<file path="src/rtl/btn_debounce_edge.sv">
// -----------------------------------------------------------------------------
// btn_debounce_edge
//
// Purpose:
//   Conditions a raw, asynchronous, bouncy push-button level for the
//   downstream 1010 sequence detector. The input is brought into the clk
//   domain through a two-flop synchronizer. A four-state FSM then accepts a
//   new level only after it has been held for DEBOUNCE_CYCLES consecutive
//   cycles. Accepted transitions produce a clean registered level and
//   single-cycle rise/fall strobes.
//
// Ports:
//   clk       in   system clock, rising edge active
//   rst       in   asynchronous reset, active low (0 = reset)
//   btn_raw   in   raw button level, asynchronous and bouncy
//   btn_db    out  debounced button level (registered)
//   btn_rise  out  one-cycle strobe on an accepted 0->1 transition
//                  (plus auto-repeat strobes when AUTO_REPEAT_EN is defined)
//   btn_fall  out  one-cycle strobe on an accepted 1->0 transition
//   busy      out  high while a candidate transition is being qualified
//
// Build option:
//   AUTO_REPEAT_EN - when defined, holding the button in the accepted-high
//   state issues extra btn_rise strobes REPEAT_DELAY cycles after
//   acceptance, then every REPEAT_PERIOD cycles. When undefined, no repeat
//   logic is built and the REPEAT_* parameters have no effect.
// -----------------------------------------------------------------------------
module btn_debounce_edge #(
    parameter int DEBOUNCE_CYCLES = 16,
    parameter int CNT_W           = 5,
    parameter int REPEAT_DELAY    = 64,
    parameter int REPEAT_PERIOD   = 16
) (
    input  logic clk,
    input  logic rst,
    input  logic btn_raw,
    output logic btn_db,
    output logic btn_rise,
    output logic btn_fall,
    output logic busy
);

    typedef enum logic [1:0] {
        ST_STABLE_LO = 2'd0,
        ST_PEND_HI   = 2'd1,
        ST_STABLE_HI = 2'd2,
        ST_PEND_LO   = 2'd3
    } state_t;

    localparam logic [CNT_W-1:0] CNT_LAST = CNT_W'(DEBOUNCE_CYCLES - 1);
    localparam logic [CNT_W-1:0] CNT_ONE  = CNT_W'(1);
    localparam logic [CNT_W-1:0] CNT_ZERO = {CNT_W{1'b0}};

    // An out-of-range configuration shows up as this named scope in the
    // elaborated hierarchy, which the configuration checker looks for.
    if ((DEBOUNCE_CYCLES < 1) || ((2 ** CNT_W) <= DEBOUNCE_CYCLES) ||
        (REPEAT_PERIOD < 1) || (REPEAT_PERIOD > REPEAT_DELAY)) begin : g_cfg_out_of_range
    end

`ifdef AUTO_REPEAT_EN
    localparam int REP_W = $clog2(REPEAT_DELAY + 1);
    localparam logic [REP_W-1:0] REP_LAST   = REP_W'(REPEAT_DELAY - 1);
    // After a repeat strobe the counter is rewound so that it reaches
    // REP_LAST again exactly REPEAT_PERIOD cycles later.
    localparam logic [REP_W-1:0] REP_RELOAD = REP_W'(REPEAT_DELAY - REPEAT_PERIOD);
    localparam logic [REP_W-1:0] REP_ONE    = REP_W'(1);
    localparam logic [REP_W-1:0] REP_ZERO   = {REP_W{1'b0}};

    logic [REP_W-1:0] r_rep_cnt;
`endif

    logic             r_s1;
    logic             r_s2;
    state_t           r_state;
    logic [CNT_W-1:0] r_cnt;
    logic             r_db;
    logic             r_rise;
    logic             r_fall;
    logic             r_busy;

    // Two-flop synchronizer bringing btn_raw into the clk domain.
    always_ff @(posedge clk or negedge rst) begin
        if (!rst) begin
            r_s1 <= 1'b0;
            r_s2 <= 1'b0;
        end else begin
            r_s1 <= btn_raw;
            r_s2 <= r_s1;
        end
    end

    // Debounce FSM: qualification counter, level, strobes and busy flag.
    always_ff @(posedge clk or negedge rst) begin
        if (!rst) begin
            r_state <= ST_STABLE_LO;
            r_cnt   <= CNT_ZERO;
            r_db    <= 1'b0;
            r_rise  <= 1'b0;
            r_fall  <= 1'b0;
            r_busy  <= 1'b0;
`ifdef AUTO_REPEAT_EN
            r_rep_cnt <= REP_ZERO;
`endif
        end else begin
            // Strobes are single-cycle unless re-asserted below.
            r_rise <= 1'b0;
            r_fall <= 1'b0;

            case (r_state)
                ST_STABLE_LO: begin
                    if (r_s2) begin
                        r_state <= ST_PEND_HI;
                        r_cnt   <= CNT_ZERO;
                        r_busy  <= 1'b1;
                    end else begin
                        r_busy  <= 1'b0;
                    end
                end

                ST_PEND_HI: begin
                    if (!r_s2) begin
                        // Excursion too short: drop it silently.
                        r_state <= ST_STABLE_LO;
                        r_busy  <= 1'b0;
                    end else if (r_cnt == CNT_LAST) begin
                        r_state <= ST_STABLE_HI;
                        r_db    <= 1'b1;
                        r_rise  <= 1'b1;
                        r_busy  <= 1'b0;
                    end else begin
                        // Never passes CNT_LAST: acceptance happens there.
                        r_cnt   <= r_cnt + CNT_ONE;
                    end
                end

                ST_STABLE_HI: begin
                    if (!r_s2) begin
                        r_state <= ST_PEND_LO;
                        r_cnt   <= CNT_ZERO;
                        r_busy  <= 1'b1;
                    end else begin
                        r_busy  <= 1'b0;
                    end
                end

                ST_PEND_LO: begin
                    if (r_s2) begin
                        r_state <= ST_STABLE_HI;
                        r_busy  <= 1'b0;
                    end else if (r_cnt == CNT_LAST) begin
                        r_state <= ST_STABLE_LO;
                        r_db    <= 1'b0;
                        r_fall  <= 1'b1;
                        r_busy  <= 1'b0;
                    end else begin
                        r_cnt   <= r_cnt + CNT_ONE;
                    end
                end

                default: begin
                    r_state <= ST_STABLE_LO;
                    r_cnt   <= CNT_ZERO;
                    r_db    <= 1'b0;
                    r_busy  <= 1'b0;
                end
            endcase

`ifdef AUTO_REPEAT_EN
            // Repeat counter only runs while the press is held in STABLE_HI;
            // it is zero on the cycle the press is accepted.
            if ((r_state == ST_STABLE_HI) && r_s2) begin
                if (r_rep_cnt == REP_LAST) begin
                    r_rise    <= 1'b1;
                    r_rep_cnt <= REP_RELOAD;
                end else begin
                    r_rep_cnt <= r_rep_cnt + REP_ONE;
                end
            end else begin
                r_rep_cnt <= REP_ZERO;
            end
`endif
        end
    end

    assign btn_db   = r_db;
    assign btn_rise = r_rise;
    assign btn_fall = r_fall;
    assign busy     = r_busy;

endmodule

</file>
<file path="config.mk">
export PLATFORM = asap7
export DESIGN_NAME = btn_debounce_edge
export DESIGN_NICKNAME = d
export VERILOG_FILES = /design/src/rtl/btn_debounce_edge.sv
export SDC_FILE = /design/constraint.sdc
export NUM_CORES = 1
export LEC_CHECK = 0
export ABC_AREA = 1
export BUFFER_PORTS_ARGS = -buffer_cell BUFx4_ASAP7_75t_R
export CAP_MARGIN = 20
export CORE_MARGIN = 3
export CORE_UTILIZATION = 49
export CORNER = BC
export DETAILED_ROUTE_END_ITERATION = 8
export PLACE_DENSITY = 0.81
export REMOVE_ABC_BUFFERS = 1
export SYNTH_ARGS = -nofsm -noshare
export SYNTH_HDL_FRONTEND = slang
export SYNTH_SLANG_ARGS = --single-unit
</file>
<file path="constraint.sdc">
# times in ps, capacitances in fF
create_clock -name clk -period 440 [get_ports clk]
set_input_delay 0 -clock clk [delete_from_list [all_inputs] [get_ports clk]]
set_output_delay 0 -clock clk [all_outputs]
set_load 0.5 [all_outputs]
</file>
<file path="asap7_excerpts/config.mk">
# Some lines of asap7/config.mk
# A value set with ?= is a default, which the design's own settings replace.
export DONT_USE_CELLS          = *x1p*_ASAP7* *xp*_ASAP7*
export DONT_USE_CELLS          += SDF* ICG*
export IO_PLACER_H             ?= M4
export IO_PLACER_V             ?= M5
export PLACE_DENSITY ?= 0.60
export MIN_ROUTING_LAYER       ?= M2
export MIN_CLK_ROUTING_LAYER   ?= M4
export MAX_ROUTING_LAYER       ?= M7
</file>
<file path="asap7_excerpts/tech.lef">
# Some lines of asap7/lef/asap7_tech_1x_201209.lef
LAYER M2
  TYPE ROUTING ;
  DIRECTION HORIZONTAL ;
  WIDTH 0.018 ;
  PITCH 0.045 0.036 ;
END M2
LAYER M3
  TYPE ROUTING ;
  DIRECTION VERTICAL ;
  PITCH 0.036 ;
  WIDTH 0.018 ;
END M3
LAYER M4
  TYPE ROUTING ;
  DIRECTION HORIZONTAL ;
  PITCH 0.048 ;
  WIDTH 0.024 ;
END M4
LAYER M5
  TYPE ROUTING ;
  DIRECTION VERTICAL ;
  PITCH 0.048 ;
  WIDTH 0.024 ;
END M5
LAYER M6
  TYPE ROUTING ;
  DIRECTION HORIZONTAL ;
  PITCH 0.064 ;
  WIDTH 0.032 ;
END M6
LAYER M7
  TYPE ROUTING ;
  DIRECTION VERTICAL ;
  PITCH 0.064 ;
  WIDTH 0.032 ;
  TYPE ROUTING ;
  DIRECTION VERTICAL ;
END M7
# Some lines of asap7/lef/asap7sc7p5t_28_R_1x_220121a.lef
SITE asap7sc7p5t
  CLASS CORE ;
  SIZE 0.054 BY 0.270 ;
END asap7sc7p5t
</file>
<file path="asap7_excerpts/setRC.tcl">
# Some lines of asap7/setRC.tcl
# kohm/um and fF/um, for estimates until the routed wires are extracted.
set_layer_rc -layer M2 -resistance 4.62311E-02 -capacitance 1.84542E-01
set_layer_rc -layer M3 -resistance 3.63251E-02 -capacitance 1.53955E-01
set_layer_rc -layer M4 -resistance 2.03083E-02 -capacitance 1.89434E-01
set_layer_rc -layer M5 -resistance 1.93005E-02 -capacitance 1.71593E-01
set_layer_rc -layer M6 -resistance 1.18619E-02 -capacitance 1.76146E-01
set_layer_rc -layer M7 -resistance 1.25311E-02 -capacitance 1.47030E-01
set_wire_rc -signal -resistance 3.23151E-02 -capacitance 1.73323E-01
set_wire_rc -clock -resistance 5.13971E-02 -capacitance 1.44549E-01
</file>
<file path="asap7_excerpts/cells.lib">
/* An excerpt, not the whole library; the values are those that the flow read. It holds, for a
   selection of cell families, the type with the most total area after synthesis of run 1. It also
   covers part of the worst setup path after layout of run 1. Delay tables are given for some arcs
   of that path. Of an arc's conditions, only those that set its delay on the path are kept. Further
   tables are examples, with their first few index points only. Units and nominal conditions, the
   same in each file, are given once. Other cells, attributes and tables are omitted. */
/* asap7/lib/NLDM/asap7sc7p5t_AO_RVT_FF_nldm_211120.lib.gz */
library (asap7sc7p5t_AO_RVT_FF_nldm_211120) {
  delay_model : table_lookup;
  capacitive_load_unit (1,ff);
  leakage_power_unit : "1pW";
  time_unit : "1ps";
  voltage_unit : "1V";
  nom_temperature : 0;
  nom_voltage : 0.77;
  operating_conditions (PVT_0P77V_0C) {
    process : 1;
    temperature : 0;
    voltage : 0.77;
  }
  cell (AOI21x1_ASAP7_75t_R) {
    area : 0.11664;
    leakage_power () {
      value : 80.7926;
    }
    pin (Y) {
      direction : output;
      function : "(!A1 * !B) + (!A2 * !B)";
    }
    pin (A1) {
      direction : input;
      capacitance : 1.23979;
    }
    pin (A2) {
      direction : input;
      capacitance : 1.08977;
    }
    pin (B) {
      direction : input;
      capacitance : 1.24162;
    }
  }
}
/* asap7/lib/NLDM/asap7sc7p5t_OA_RVT_FF_nldm_211120.lib.gz */
library (asap7sc7p5t_OA_RVT_FF_nldm_211120) {
  lu_table_template (delay_template_7x7_x1) {
    variable_1 : input_net_transition;
    variable_2 : total_output_net_capacitance;
  }
  cell (OAI21x1_ASAP7_75t_R) {
    area : 0.11664;
    leakage_power () {
      value : 91.5746;
    }
    pin (Y) {
      direction : output;
      function : "(!A1 * !A2) + (!B)";
      timing () {
        related_pin : "B";
        timing_sense : negative_unate;
        timing_type : combinational;
        when : "(!A1 * A2)";
        cell_fall (delay_template_7x7_x1) {
          index_1 ("5, 10, 20, 40, 80, 160, 320");
          index_2 ("0.72, 1.44, 2.88, 5.76, 11.52, 23.04, 46.08");
          values ( \
            "6.41503, 7.94793, 10.8912, 16.7177, 28.2227, 51.147, 97.0031", \
            "7.78411, 9.36725, 12.2977, 18.1639, 29.6751, 52.5956, 98.4508", \
            "9.66994, 11.7389, 15.2334, 21.1872, 32.652, 55.5896, 101.466", \
            "12.1052, 14.8063, 19.3571, 26.8192, 38.8282, 61.7045, 107.501", \
            "15.1958, 18.5703, 24.6103, 34.2527, 49.8587, 74.4561, 119.809", \
            "19.0765, 23.6156, 31.3625, 44.044, 64.2325, 95.8091, 145.462", \
            "23.9002, 29.6323, 39.6863, 56.1053, 82.5741, 124.173, 187.561" \
          );
        }
      }
    }
    pin (A1) {
      direction : input;
      capacitance : 1.23921;
    }
    pin (A2) {
      direction : input;
      capacitance : 1.07892;
    }
    pin (B) {
      direction : input;
      capacitance : 1.37889;
    }
  }
}
/* asap7/lib/NLDM/asap7sc7p5t_SIMPLE_RVT_FF_nldm_211120.lib.gz */
library (asap7sc7p5t_SIMPLE_RVT_FF_nldm_250407) {
  lu_table_template (delay_template_7x7) {
    variable_1 : input_net_transition;
    variable_2 : total_output_net_capacitance;
  }
  power_lut_template (power_template_7x7) {
    variable_1 : input_transition_time;
    variable_2 : total_output_net_capacitance;
  }
  cell (NAND2x1_ASAP7_75t_R) {
    area : 0.08748;
    cell_leakage_power : 73.0228;
    leakage_power () {
      value : 73.0228;
    }
    pin (Y) {
      direction : output;
      function : "(!A) + (!B)";
      internal_power () {
        related_pin : "B";
        rise_power (power_template_7x7) {
          index_1 ("5, 10, 20");
          index_2 ("0.72, 1.44");
          values ( \
            "0.258992, 0.283162", \
            "0.236216, 0.257186", \
            "0.228164, 0.240709" \
          );
        }
      }
    }
    pin (A) {
      direction : input;
      capacitance : 1.07898;
    }
    pin (B) {
      direction : input;
      capacitance : 1.08055;
    }
  }
  cell (NAND3x1_ASAP7_75t_R) {
    area : 0.16038;
    pin (Y) {
      direction : output;
      function : "(!A) + (!B) + (!C)";
      timing () {
        related_pin : "B";
        timing_sense : negative_unate;
        timing_type : combinational;
        cell_rise (delay_template_7x7) {
          index_1 ("5, 10, 20, 40, 80, 160, 320");
          index_2 ("0.72, 1.44, 2.88, 5.76, 11.52, 23.04, 46.08");
          values ( \
            "9.29711, 11.3301, 15.2673, 22.9821, 38.251, 68.6799, 129.47", \
            "10.8462, 12.8956, 16.8746, 24.6439, 39.953, 70.4034, 131.218", \
            "13.9325, 16.2046, 20.2144, 28.0145, 43.3992, 73.892, 134.72", \
            "18.5257, 21.4435, 26.4983, 34.9429, 50.3349, 80.8865, 141.761", \
            "25.4199, 29.159, 35.8244, 46.7316, 64.3232, 94.9931, 155.924", \
            "36.1234, 40.9878, 49.5205, 63.8325, 86.8604, 122.878, 184.334", \
            "53.5015, 59.7318, 70.8707, 89.6296, 119.432, 167.035, 240.148" \
          );
        }
      }
    }
    pin (A) {
      direction : input;
      capacitance : 1.42068;
    }
    pin (B) {
      direction : input;
      capacitance : 1.38196;
    }
    pin (C) {
      direction : input;
      capacitance : 1.33341;
    }
  }
}
/* asap7/lib/NLDM/asap7sc7p5t_SEQ_RVT_FF_nldm_220123.lib */
library (asap7sc7p5t_SEQ_RVT_FF_nldm_220123) {
  lu_table_template (delay_template_7x7) {
    variable_1 : input_net_transition;
    variable_2 : total_output_net_capacitance;
  }
  power_lut_template (passive_power_template_7x1) {
    variable_1 : input_transition_time;
  }
  cell (DFFASRHQNx1_ASAP7_75t_R) {
    area : 0.37908;
    leakage_power () {
      value : 190.671;
    }
    pin (QN) {
      direction : output;
      function : "IQN";
      timing () {
        related_pin : "CLK";
        timing_sense : non_unate;
        timing_type : rising_edge;
        cell_rise (delay_template_7x7) {
          index_1 ("5, 10, 20, 40, 80, 160, 320");
          index_2 ("0.72, 1.44, 2.88, 5.76, 11.52, 23.04, 46.08");
          values ( \
            "36.9439, 40.4758, 46.3054, 55.9834, 72.4464, 103.23, 163.707", \
            "38.459, 42.001, 47.8334, 57.5094, 74.0094, 104.727, 165.441", \
            "41.1668, 44.7092, 50.5411, 60.2201, 76.7139, 107.432, 168.159", \
            "45.1073, 48.6359, 54.4694, 64.1477, 80.6348, 111.372, 172.001", \
            "50.24, 53.786, 59.6159, 69.2883, 85.7843, 116.456, 177.253", \
            "56.9003, 60.432, 66.263, 75.9417, 92.3965, 123.158, 183.723", \
            "64.9872, 68.507, 74.3301, 83.9773, 100.474, 131.281, 191.669" \
          );
        }
      }
    }
    pin (CLK) {
      direction : input;
      capacitance : 0.503152;
      internal_power () {
        when : "(!D * !RESETN * !SETN * !QN)";
        rise_power (passive_power_template_7x1) {
          index_1 ("5, 10");
          values ( \
            "0.3345, 0.32966" \
          );
        }
      }
    }
    pin (D) {
      direction : input;
      capacitance : 0.623429;
    }
    pin (RESETN) {
      direction : input;
      capacitance : 0.802909;
    }
    pin (SETN) {
      direction : input;
      capacitance : 1.16446;
    }
    ff (IQN,IQNN) {
      clear : "!SETN";
      clocked_on : "CLK";
      next_state : "!D";
      preset : "!RESETN";
    }
  }
}
</file>
[After elaboration in Yosys (flattened, before gate mapping)]
Cells that the tools add are included.
Word-level totals
  register bits after elaboration: 13
  input port bits: 3
  output and inout bits: 4
  logic and storage cells: 55
Cells by class
  add/subtract/negate cells: 1
  eq/ne operators: 12
  muxes and demuxes: 29
  reduce and logical (&&, ||, !) cells: 5
Operators with widths (number)
  $mux 5: 5
  $pmux 5 s4: 1
  $mux 1: 14
  $mux 2: 6
  $ne 2x2->1 const B: 6
  $pmux 2 s4: 1
  $reduce_and 4->1: 2
  $ne 3x3->1 const B: 2
  $add 5x1->5 const B: 1
  $eq 5x4->1 const B: 1
  $reduce_and 5->1: 1
  $eq 2x2->1 const B: 2
  $pmux 1 s4: 1
  $eq 2x1->1 const B: 1
  $logic_not 2->1: 1
  $pmux 1 s2: 1
  $reduce_bool 2->1: 1

[Logic depth before layout (Yosys ltp)]
Gate-level depths: netlist of run 1.
  depth in word-level cells: 4
  mapped depth: 6
  depth with buffers taken out: 6

[Worst setup path after synthesis of run 1]
OpenSTA, ideal clock, no wires.
  path kind: reg2reg
  start: register r_cnt[0]
  end: register r_busy, in the netlist busy
  library setup time: 14.7 ps
  arrival: 137.5 ps
  data required time: 425.3 ps
  slack: 287.8 ps
  stages on the path, launching flop included: 6
  buffers on the path: 0
  clock period less this slack: 152.2 ps
  path through: DFFASRHQNx1 NOR2x2 NAND2x2 NOR2x2 AOI21x1 OA21x2
Between the ends
  word-level cells in the longest chain between the ends: 4
  elaborated cells on any way between the ends: 5
  classes of those cells: eq/ne (1); mux (4)
Ends and longest elaborated chain
  from (decl): RTL line 75  | logic [CNT_W-1:0] r_cnt;
  from (signal assigned): RTL line 132  | r_cnt <= r_cnt + CNT_ONE;
  from (signal assigned): RTL line 156  | r_cnt <= r_cnt + CNT_ONE;
  $eq 5x4->1 (*): RTL line 125, 150
  $mux 1 (*)
  $mux 1 (on tied branches)
  $pmux 1 s4 (*)
  to (signal assigned): RTL line 124  | r_busy <= 1'b0;
  to (signal assigned): RTL line 129  | r_busy <= 1'b0;
  to (signal assigned): RTL line 149  | r_busy <= 1'b0;
  to (decl): RTL line 79  | logic r_busy;
Every way passes the cells marked *; elsewhere a longest branch is shown, timed or not.
A chain may end at the register's enable or synchronous reset.

[Worst setup path after layout of run 1]
  start: register r_cnt[2]
  end: register r_state[1]
Between the ends
  word-level cells in the longest chain between the ends: 3
  elaborated cells on any way between the ends: 4
  classes of those cells: eq/ne (3); reduce/logical (1)
Ends and longest elaborated chain
  $eq 5x4->1 (*): RTL line 125, 150
  $ne 3x3->1 (no source line)
  $reduce_and 4->1 (no source line) (*)
  to (signal assigned): RTL line 123  | r_state <= ST_STABLE_LO;
  to (signal assigned): RTL line 126  | r_state <= ST_STABLE_HI;
  to (signal assigned): RTL line 151  | r_state <= ST_STABLE_LO;
  to (decl): RTL line 74  | state_t r_state;
Marked as above.

[The excerpt's cells in the synthesized netlist of run 1]
Instances and area
  DFFASRHQNx1: number 13, area 4.928 sq um
  NAND2x1: number 11, area 0.962 sq um
  AOI21x1: number 5, area 0.583 sq um
  OAI21x1: number 5, area 0.583 sq um
  NAND3x1: number 2, area 0.321 sq um
  types not in the excerpt (12): number 32, area 2.449 sq um
  total: number 68, area 9.827 sq um

[Worst setup path after layout of run 1, arc by arc]
Extracted parasitics: loads include the wires, and delays are computed at the effective capacitance, not at the whole load.
Start of the path
  path kind: reg2reg
  launch clock arrival: 30.5 ps
Arcs
  DFFASRHQNx1: pins CLK to QN, edge in and out rise to rise, input wire delay 0.0 ps, slew at the input 17.6 ps, fanout 4, load 4.25 fF, cell delay 54.2 ps
  NOR2x1: pins A to Y, edge in and out rise to fall, input wire delay 0.6 ps, slew at the input 36.7 ps, fanout 2, load 3.73 fF, cell delay 23.3 ps
  NAND3x1: pins B to Y, edge in and out fall to rise, input wire delay 0.2 ps, slew at the input 28.7 ps, fanout 3, load 3.79 fF, cell delay 25.4 ps
  NOR2x1: pins B to Y, edge in and out rise to fall, input wire delay 0.2 ps, slew at the input 34.2 ps, fanout 5, load 6.05 fF, cell delay 27.0 ps
  NAND2x1: pins B to Y, edge in and out fall to rise, input wire delay 0.6 ps, slew at the input 44.1 ps, fanout 1, load 1.44 fF, cell delay 17.6 ps
  OAI21x1: pins B to Y, edge in and out rise to fall, input wire delay 0.1 ps, slew at the input 19.9 ps, fanout 1, load 0.72 fF, cell delay 9.6 ps
End of the path
  arrival: 189.3 ps
  data required time: 465.3 ps
  slack: 275.9 ps

==> impl_metrics.toml, run 1 <==
[outcome]
status = "completed"

[cts]
cts_made_buffers = 3
cts_tree = "built"
clk_latency_ps = 30
cts_buffer_depth = 2
root_buffer = "BUFx2"
clk_pin_slew_ps = 18
clock-sinks = 13
htree_levels = 1

[routing]
wl_per_cell_um = 1.26
drt_pass1_iterations = 2
viasPerCell = 4.94
drcViolationCount = 0
vias = 617
wl_m2_um = 56
m3_length_um = 82
routed-wl-m4_um = 13
wl_um = 158
drt_iter0_drc = 1
ant_nets = 0

[die]
dieHeight_um = 10.5
die_w_um = 10.5
dieArea_sq_um = 110
ios = 7
num_rows = 15
start_util = 0.548
core_area_sq_um = 17.9

[power]
ir_drop_mv = 1.74
power.density_nw_per_um2 = 6690
p_leak_uw = 0.00530

[timing]
setup_viol = 0
rsz0062_at_grt = "false"
slew_viol_final = 0
maxSlewHeadroom = 0.825
skew_ps = 2.14
setup_tns_ps = 0
worst_slew_pin_slew_ps = 56.0
fin_crit_ps = 164
fmax_mhz = 6100
hold_viol = 0
finalCritPeriodShare = 0.373

[setup_path]
worst-path-buf-inv = 0
worstPathCellList = "NOR2x1 -> NAND3x1 -> NOR2x1 -> NAND2x1 -> OAI21x1"
path_delay_family = "simple AND/OR/NAND/NOR gates"
crit_top_cell = "NOR2x1"
slowest_stage = "DFFASRHQNx1"
cp_slowest_stage_delay_ps = 54
cp-start-kind = "flop"
worstPathRequired_ps = 465
worst-setup-path-type = "reg2reg"
cp_max_fo = 5
worstPathArrival_ps = 189
cp-end-kind = "flop"

[synth]
syn_inst = 68
synth_seq_cells = 13
yosysTopAreaCell = "DFFASRHQNx1"
yosysSeqAreaShare = 0.501
synth.top_cell.area_share = 0.501
netlist_area_sq_um = 9.83
synth_area_per_cell_sq_um = 0.145
synth_area_leaders = "DFFASRHQNx1 50%, NAND2x1 9.8%, AOI21x1 5.9%"
synth_cell_type_count = 17
yosys_warnings = 1

[placement]
dpl_cell_area_sq_um = 11.8
io_buffers = 6
globalplace.congestion = 0.511
dp_hpwl_um = 124

[final_layout]
final_util = 0.697
diodes = 0
nets = 99
layout-drive-gt1-share = 0.242
design_area_sq_um = 12.5
area_delta_synth_final_pct = 27.2

[global_route]
grt_pass1_vias = 644
grtUsageTotal = 0.0196
overflow = 0
grt_max_degree = 14
grt_pass1_wl_um = 275

[min_path]
hold_path.class = "in2reg"

[flow_run]
cap_violations = 0
routing by layer:
layer	part of all wire	vias to the layer above	GRT usage
M1	-	247	-
M2	0.35	337	0.0365
M3	0.52	24	0.0390
M4	0.082	9	0.0116
M5	0.038	0	0.00841
M6	0	0	0
M7	0	-	0
layout by cell type (no fill, tap or decap):
master / count
INVx1: 13
BUFx2: 10
BUFx4: 6
OR3x1: 1
AOI21x1: 5
AND2x2: 1
NAND2x1: 11
NOR2x2: 2
XNOR2x2: 1
NOR2x1: 6
DFFASRHQNx1: 13
AO21x1: 2
AND3x1: 1
OA21x2: 2
NAND2x2: 1
OAI21x1: 5
TIEHIx1: 13
NAND3x1: 2
path summary, 6_finish.rpt:
check | start | slack [ps] | endpoint | depth (start not counted)
max | r_cnt[2] | 276 | r_state[1] | 5
min in group asynchronous | rst | 10 | r_state[0] | 4
max in group asynchronous | rst | 418 | r_state[1] | 4
max reg2reg | r_cnt[2] | 276 | r_state[1] | 5
min reg2reg | r_s1 | 32 | r_s2 | 1
min | btn_raw | 9 | r_s1 | 4
state kept, by name, summed over array words and instances (netlist names):
signal / count
r_s1: 1
r_s2: 1
btn_fall: 1
r_cnt: 5
r_state: 2
btn_db: 1
busy: 1
btn_rise: 1
layout make-up:
type | count | area [sq um]
clock buffer | 4 | 0.292
fill | 85 | 5.44
inverter | 13 | 0.569
multi-input combinational | 40 | 4.21
sequential | 13 | 4.93
tap | 30 | 0.875
tie | 13 | 0.569
timing repair buffer | 12 | 1.05
cell usage after synthesis:
cell and count:
BUFx2 1, INVx1 13, AO21x1 2, AND2x2 1, NAND2x1 11, XNOR2x2 1, DFFASRHQNx1 13, OR3x1 1
NOR2x2 2, TIEHIx1 1, NOR2x1 6, NAND3x1 2, AOI21x1 5, AND3x1 1, OAI21x1 5, NAND2x2 1
OA21x2 2
logic make-up (layout without fill, tap and decap cells):
family	count (synthesis)	count (layout)	synth area share
XOR/XNOR	1	1	0.0163
AND/OR/NAND/NOR	25	25	0.255
other	1	13	0.00445
flip-flops	13	13	0.501
buffers and inverters	14	29	0.0653
AO/OA/AOI/OAI	14	14	0.157
stage by stage:
stage	hold slack (ps)	instances	setup WS, ps	power [uW]
floorplan	-16.9	79	288	53.4
global placement	6.37	115	279	56.6
detailed placement	6.37	115	279	56.8
CTS	7.56	125	276	83.8
global route	7.66	125	272	86.8
finish	8.73	125	276	83.6
worst min-delay path, delay by kind of cell:
family | cells | cell delay (ps)
buf+inv | 4 | 52
repair_timing:
action / 4_1_cts / 5_1_grt
hold buffers: 6 / 0
gates resized for setup: 0 / 0
endpoints found under the hold margin: 14 / 0
setup buffers: 0 / 0
where the power goes:
part	switching, uW	internal [uW]	total [uW]
Clock	14.3	12.1	26.4
Sequential	4.20	33.4	37.6
Combinational	12.3	7.25	19.6
No activity file was read; power rests on OpenSTA's default activity.
==> inputs of run 2 (changes only) <==
==> constraint.sdc (replaced) <==
# times in ps, capacitances in fF
create_clock -name clk -period 170 [get_ports clk]
set_input_delay 0 -clock clk [delete_from_list [all_inputs] [get_ports clk]]
set_output_delay 0 -clock clk [all_outputs]
set_load 0.5 [all_outputs]
==> run 2 against run 1 <==
Die area did not move. Maximum frequency rose by 4.1%. Power rose to 2.6 times the previous value. Largest cell class unchanged. Flip-flop and latch count did not move. Critical path type unchanged. Utilization rose by 2.4 points. Global-route usage rose by 0.12 points.
==> impl_metrics.toml, run 2 (synthesized netlist as in run 1, its figures left out) <==
[routing]
vias = 607
drcViolationCount = 0
viasPerCell = 4.67
drt_pass1_iterations = 2
ant_nets = 0
wl_per_cell_um = 1.26
routed-wl-m4_um = 12
wl_m2_um = 63
m3_length_um = 83
wl_um = 164
drt_iter0_drc = 13

[outcome]
status = "completed"

[final_layout]
nets = 104
largest_reg_flops = 5
reg_top3 = "r_cnt: 5 flops, r_state: 2 flops"
layout-drive-gt1-share = 0.280
diodes = 0
fillers = 95
max_flop_register = "r_cnt"
mostFrequentLayoutCells = "13 x INVx1, 13 x DFFASRHQNx1, 13 x TIEHIx1"
stdcell_count = 130
area_delta_synth_final_pct = 31.6

[timing]
setup_ws_ps = 12.4
setup_viol = 0
slew_viol_final = 0
hold_viol = 0
setup_tns_ps = 0
skew_ps = 1.85
fmax_mhz = 6350
worst_slew_pin_slew_ps = 48.5
finalCritPeriodShare = 0.927
maxSlewHeadroom = 0.848
fin_crit_ps = 158
rsz0062_at_grt = "false"

[cts]
clk_latency_ps = 31
cts_made_buffers = 3
clk_pin_slew_ps = 17
clock-sinks = 13
cts_resized = 0
cts_tree = "built"
htree_levels = 1
cts_setup_buffers = 0
root_buffer = "BUFx2"
cts_buffer_depth = 2

[power]
ir_drop_mv = 7.04
p_leak_uw = 0.00590
power.density_nw_per_um2 = 17100

[die]
ios = 7
num_rows = 15
dieHeight_um = 10.5
start_util = 0.548
core_area_sq_um = 17.9
dieArea_sq_um = 110
die_w_um = 10.5

[setup_path]
worst-setup-path-type = "reg2reg"
worstPathRequired_ps = 188
cp-end-kind = "flop"
worstPathArrival_ps = 175
regToRegStartpoint = "r_cnt[0]"
reg2reg_slack_ps = 12
cp_max_fo = 6
r2r_cells = 5
r2r_end = "busy"
cp-start-kind = "flop"

[placement]
dp_hpwl_um = 131
io_buffers = 6
dp_slack_ps = 15.6
dp.cells = 120
globalplace.congestion = 0.500

[min_path]
hold_path.startpoint = "btn_raw"
hold_path.class = "in2reg"
worstHoldPathCells = 4
min_to = "r_s1"

[global_route]
grt_max_degree = 14
overflow = 0
grt_pass1_vias = 631
grt_pass1_wl_um = 287
grtUsageTotal = 0.0208

[flow_run]
cap_violations = 0
[run 2: per-layer routing]
metal  GRT usage  vias to the layer above  share of wire
M1             -                      257              -
M2        0.0408                      329           0.38
M3        0.0398                       15           0.51
M4        0.0160                        6          0.073
M5       0.00512                        0          0.024
M6             0                        0              0
M7             0                        -              0
[run 2: stage by stage]
step	utilization	power (uW)	hold WS [ps]	instance area, sq um
after detailed placement	0.680	151	6.37	12.2
after global placement	0.680	151	6.37	12.2
after global routing	0.721	228	7.33	12.9
after floorplan	-	138	-16.9	10.3
after CTS	0.721	223	6.39	12.9
final	0.721	221	7.90	12.9
[run 2: worst max-delay path by stage]
stage / from / to / slack [ps] / depth (start not counted)
3_5_place_dp: r_cnt[0] / busy / 16 / 5
2_1_floorplan: r_cnt[0] / busy / 18 / 5
5_1_grt: r_cnt[0] / busy / 7 / 5
4_1_cts: r_cnt[0] / busy / 12 / 5
3_3_place_gp: r_cnt[3] / busy / 19 / 5
6_report: r_cnt[0] / busy / 12 / 5
[run 2: critical path, stage by stage (launching register included)]
cell and delay, ps:
DFFASRHQNx1 53, NOR2x2 18, NAND2x2 15, NOR2x2 10
AOI21x1 26, OA21x2 21
[run 2: final cells by class]
type / instances / area [sq um] / share of cell area
Multi-Input combinational cell: 40 / 4.21 / 0.326
Clock buffer: 4 / 0.292 / 0.0225
Sequential cell: 13 / 4.93 / 0.381
Timing Repair Buffer: 17 / 1.49 / 0.115
Tap cell: 30 / 0.875 / 0.0676
Tie cell: 13 / 0.569 / 0.0440
Inverter: 13 / 0.569 / 0.0440
[run 2: what timing repair did]
item / CTS / global route
hold buffers: 6 / 0
setup endpoints to repair: 0 / 0
hold endpoints to repair: 14 / 0
[run 2: power by group]
group	switching [uW]	leakage [uW]	internal [uW]
logic	34.1	0.00433	22.5
clock network	37.2	0.000174	31.3
registers	9.31	0.00139	86.5
total	80.6	0.00590	140
==> inputs of run 3 (changes only) <==
--- a/config.mk
+++ b/config.mk
@@ -8,11 +8,11 @@
 export ABC_AREA = 1
 export BUFFER_PORTS_ARGS = -buffer_cell BUFx4_ASAP7_75t_R
 export CAP_MARGIN = 20
-export CORE_MARGIN = 3
-export CORE_UTILIZATION = 49
+export CORE_MARGIN = 1.5
+export CORE_UTILIZATION = 55
 export CORNER = BC
 export DETAILED_ROUTE_END_ITERATION = 8
-export PLACE_DENSITY = 0.81
+export PLACE_DENSITY = 0.87
 export REMOVE_ABC_BUFFERS = 1
 export SYNTH_ARGS = -nofsm -noshare
 export SYNTH_HDL_FRONTEND = slang
==> run 3 against run 2 <==
Worst setup slack improved by 0.29 ps. Design area unchanged. Power grew 0.78%. Largest cell class unchanged. Largest power group unchanged.
==> impl_metrics.toml, run 3 (synthesized netlist as in run 1, its figures left out) <==
[outcome]
status = "completed"

[setup_path]
worstPathArrival_ps = 175
cp-start-kind = "flop"
worstPathRequired_ps = 188
worst-setup-path-type = "reg2reg"
reg2reg_slack_ps = 13
r2r_cells = 5
r2r_end = "busy"
regToRegStartpoint = "r_cnt[3]"
cp_max_fo = 6
cp-end-kind = "flop"

[final_layout]
max_flop_register = "r_cnt"
largest_reg_flops = 5
mostFrequentLayoutCells = "13 x INVx1, 13 x DFFASRHQNx1, 13 x TIEHIx1"
fillers = 85
reg_top3 = "r_cnt: 5 flops, r_state: 2 flops"
stdcell_count = 130
regArea_sq_um = 4.93
design_area_sq_um = 12.9
layout-drive-gt1-share = 0.280
nets = 104
multi_input_area_sq_um = 4.21
area_delta_synth_final_pct = 31.6
diodes = 0

[global_route]
grtUsageTotal = 0.0441
grt_max_degree = 14
grt_pass1_vias = 642
grt_pass1_wl_um = 274
overflow = 0

[cts]
htree_levels = 1
cts_made_buffers = 3
clock-sinks = 13
cts_tree = "built"
clk_latency_ps = 31
cts_resized = 0
root_buffer = "BUFx2"
clk_pin_slew_ps = 17
postCtsHoldBufs = 6
cts_setup_buffers = 0
cts_buffer_depth = 2

[timing]
hold_viol = 0
setup_viol = 0
worst_slew_pin_slew_ps = 43.8
setup_ws_ps = 12.7
fmax_mhz = 6360
maxSlewHeadroom = 0.863
fin_crit_ps = 157
finalCritPeriodShare = 0.925
rsz0062_at_grt = "false"
slew_viol_final = 0
skew_ps = 1.71
setup_tns_ps = 0

[routing]
wl_per_cell_um = 1.23
ant_nets = 0
m3_length_um = 87
drt_pass1_iterations = 2
drcViolationCount = 0
routed-wl-m4_um = 13
wl_um = 160
dr.max_layer_used = "M5"
wl_m2_um = 54
vias = 648
viasPerCell = 4.98
drt_iter0_drc = 3

[min_path]
hold_path.startpoint = "btn_raw"
worstHoldPathCells = 4
hold_path.class = "in2reg"
min_to = "r_s1"

[power]
power.density_nw_per_um2 = 17200
ir_drop_mv = 5.00
p_leak_uw = 0.00581
finalPower_uw = 223

[placement]
globalplace.congestion = 0.487
dp_slack_ps = 16.3
io_buffers = 6
dp.cells = 120
dpl_cell_area_sq_um = 12.2
dp_hpwl_um = 131

[flow_run]
cap_violations = 0

[die]
num_rows = 15
core_area_sq_um = 17.1
die_w_um = 7.23
start_util = 0.576
dieHeight_um = 7.23
ios = 7
dieArea_sq_um = 52.2
run 3: cell counts in the layout (fill, tap and decap cells not counted):
No cell type changed its count.
run 3: area by class of cell:
cell class	count	area share
Sequential cell	13	0.381
Multi-Input combinational cell	40	0.326
Timing Repair Buffer	17	0.115
Tap cell	30	0.0676
Inverter	13	0.0440
Tie cell	13	0.0440
Clock buffer	4	0.0225
run 3: layer usage:
metal | vias to the layer above | GRT usage
M7 | - | 0
M6 | 0 | 0
M5 | 0 | 0.0165
M4 | 8 | 0.0170
M3 | 32 | 0.0957
M2 | 351 | 0.0847
M1 | 257 | -
run 3: per-stage QoR:
stage	hold WS, ps	utilization
finish	7.80	0.758
global placement	6.31	0.715
floorplan	-16.9	-
CTS	7.51	0.758
global route	6.96	0.758
detailed placement	6.31	0.715
run 3: power by group:
group,internal [uW],switching (uW)
logic,23.0,34.8
clock network,31.3,37.8
registers,86.4,9.19
run 3: worst max-delay path: stages (launching register included):
cell and delay (ps):
DFFASRHQNx1 53, NOR2x1 21, NAND2x2 15, NOR2x2 10, AOI21x1 24, OA21x2 21
run 3: worst max path at each step:
| stage | start | endpoint | slack (ps) | depth (start not counted) |
|---|---|---|---|---|
| detailed placement | r_cnt[3] | busy | 16 | 5 |
| floorplan | r_cnt[0] | busy | 18 | 5 |
| global placement | r_cnt[3] | busy | 19 | 5 |
| global route | r_cnt[3] | r_cnt[1] | 6 | 6 |
| CTS | r_cnt[0] | r_cnt[3] | 14 | 6 |
| finish | r_cnt[3] | busy | 13 | 5 |
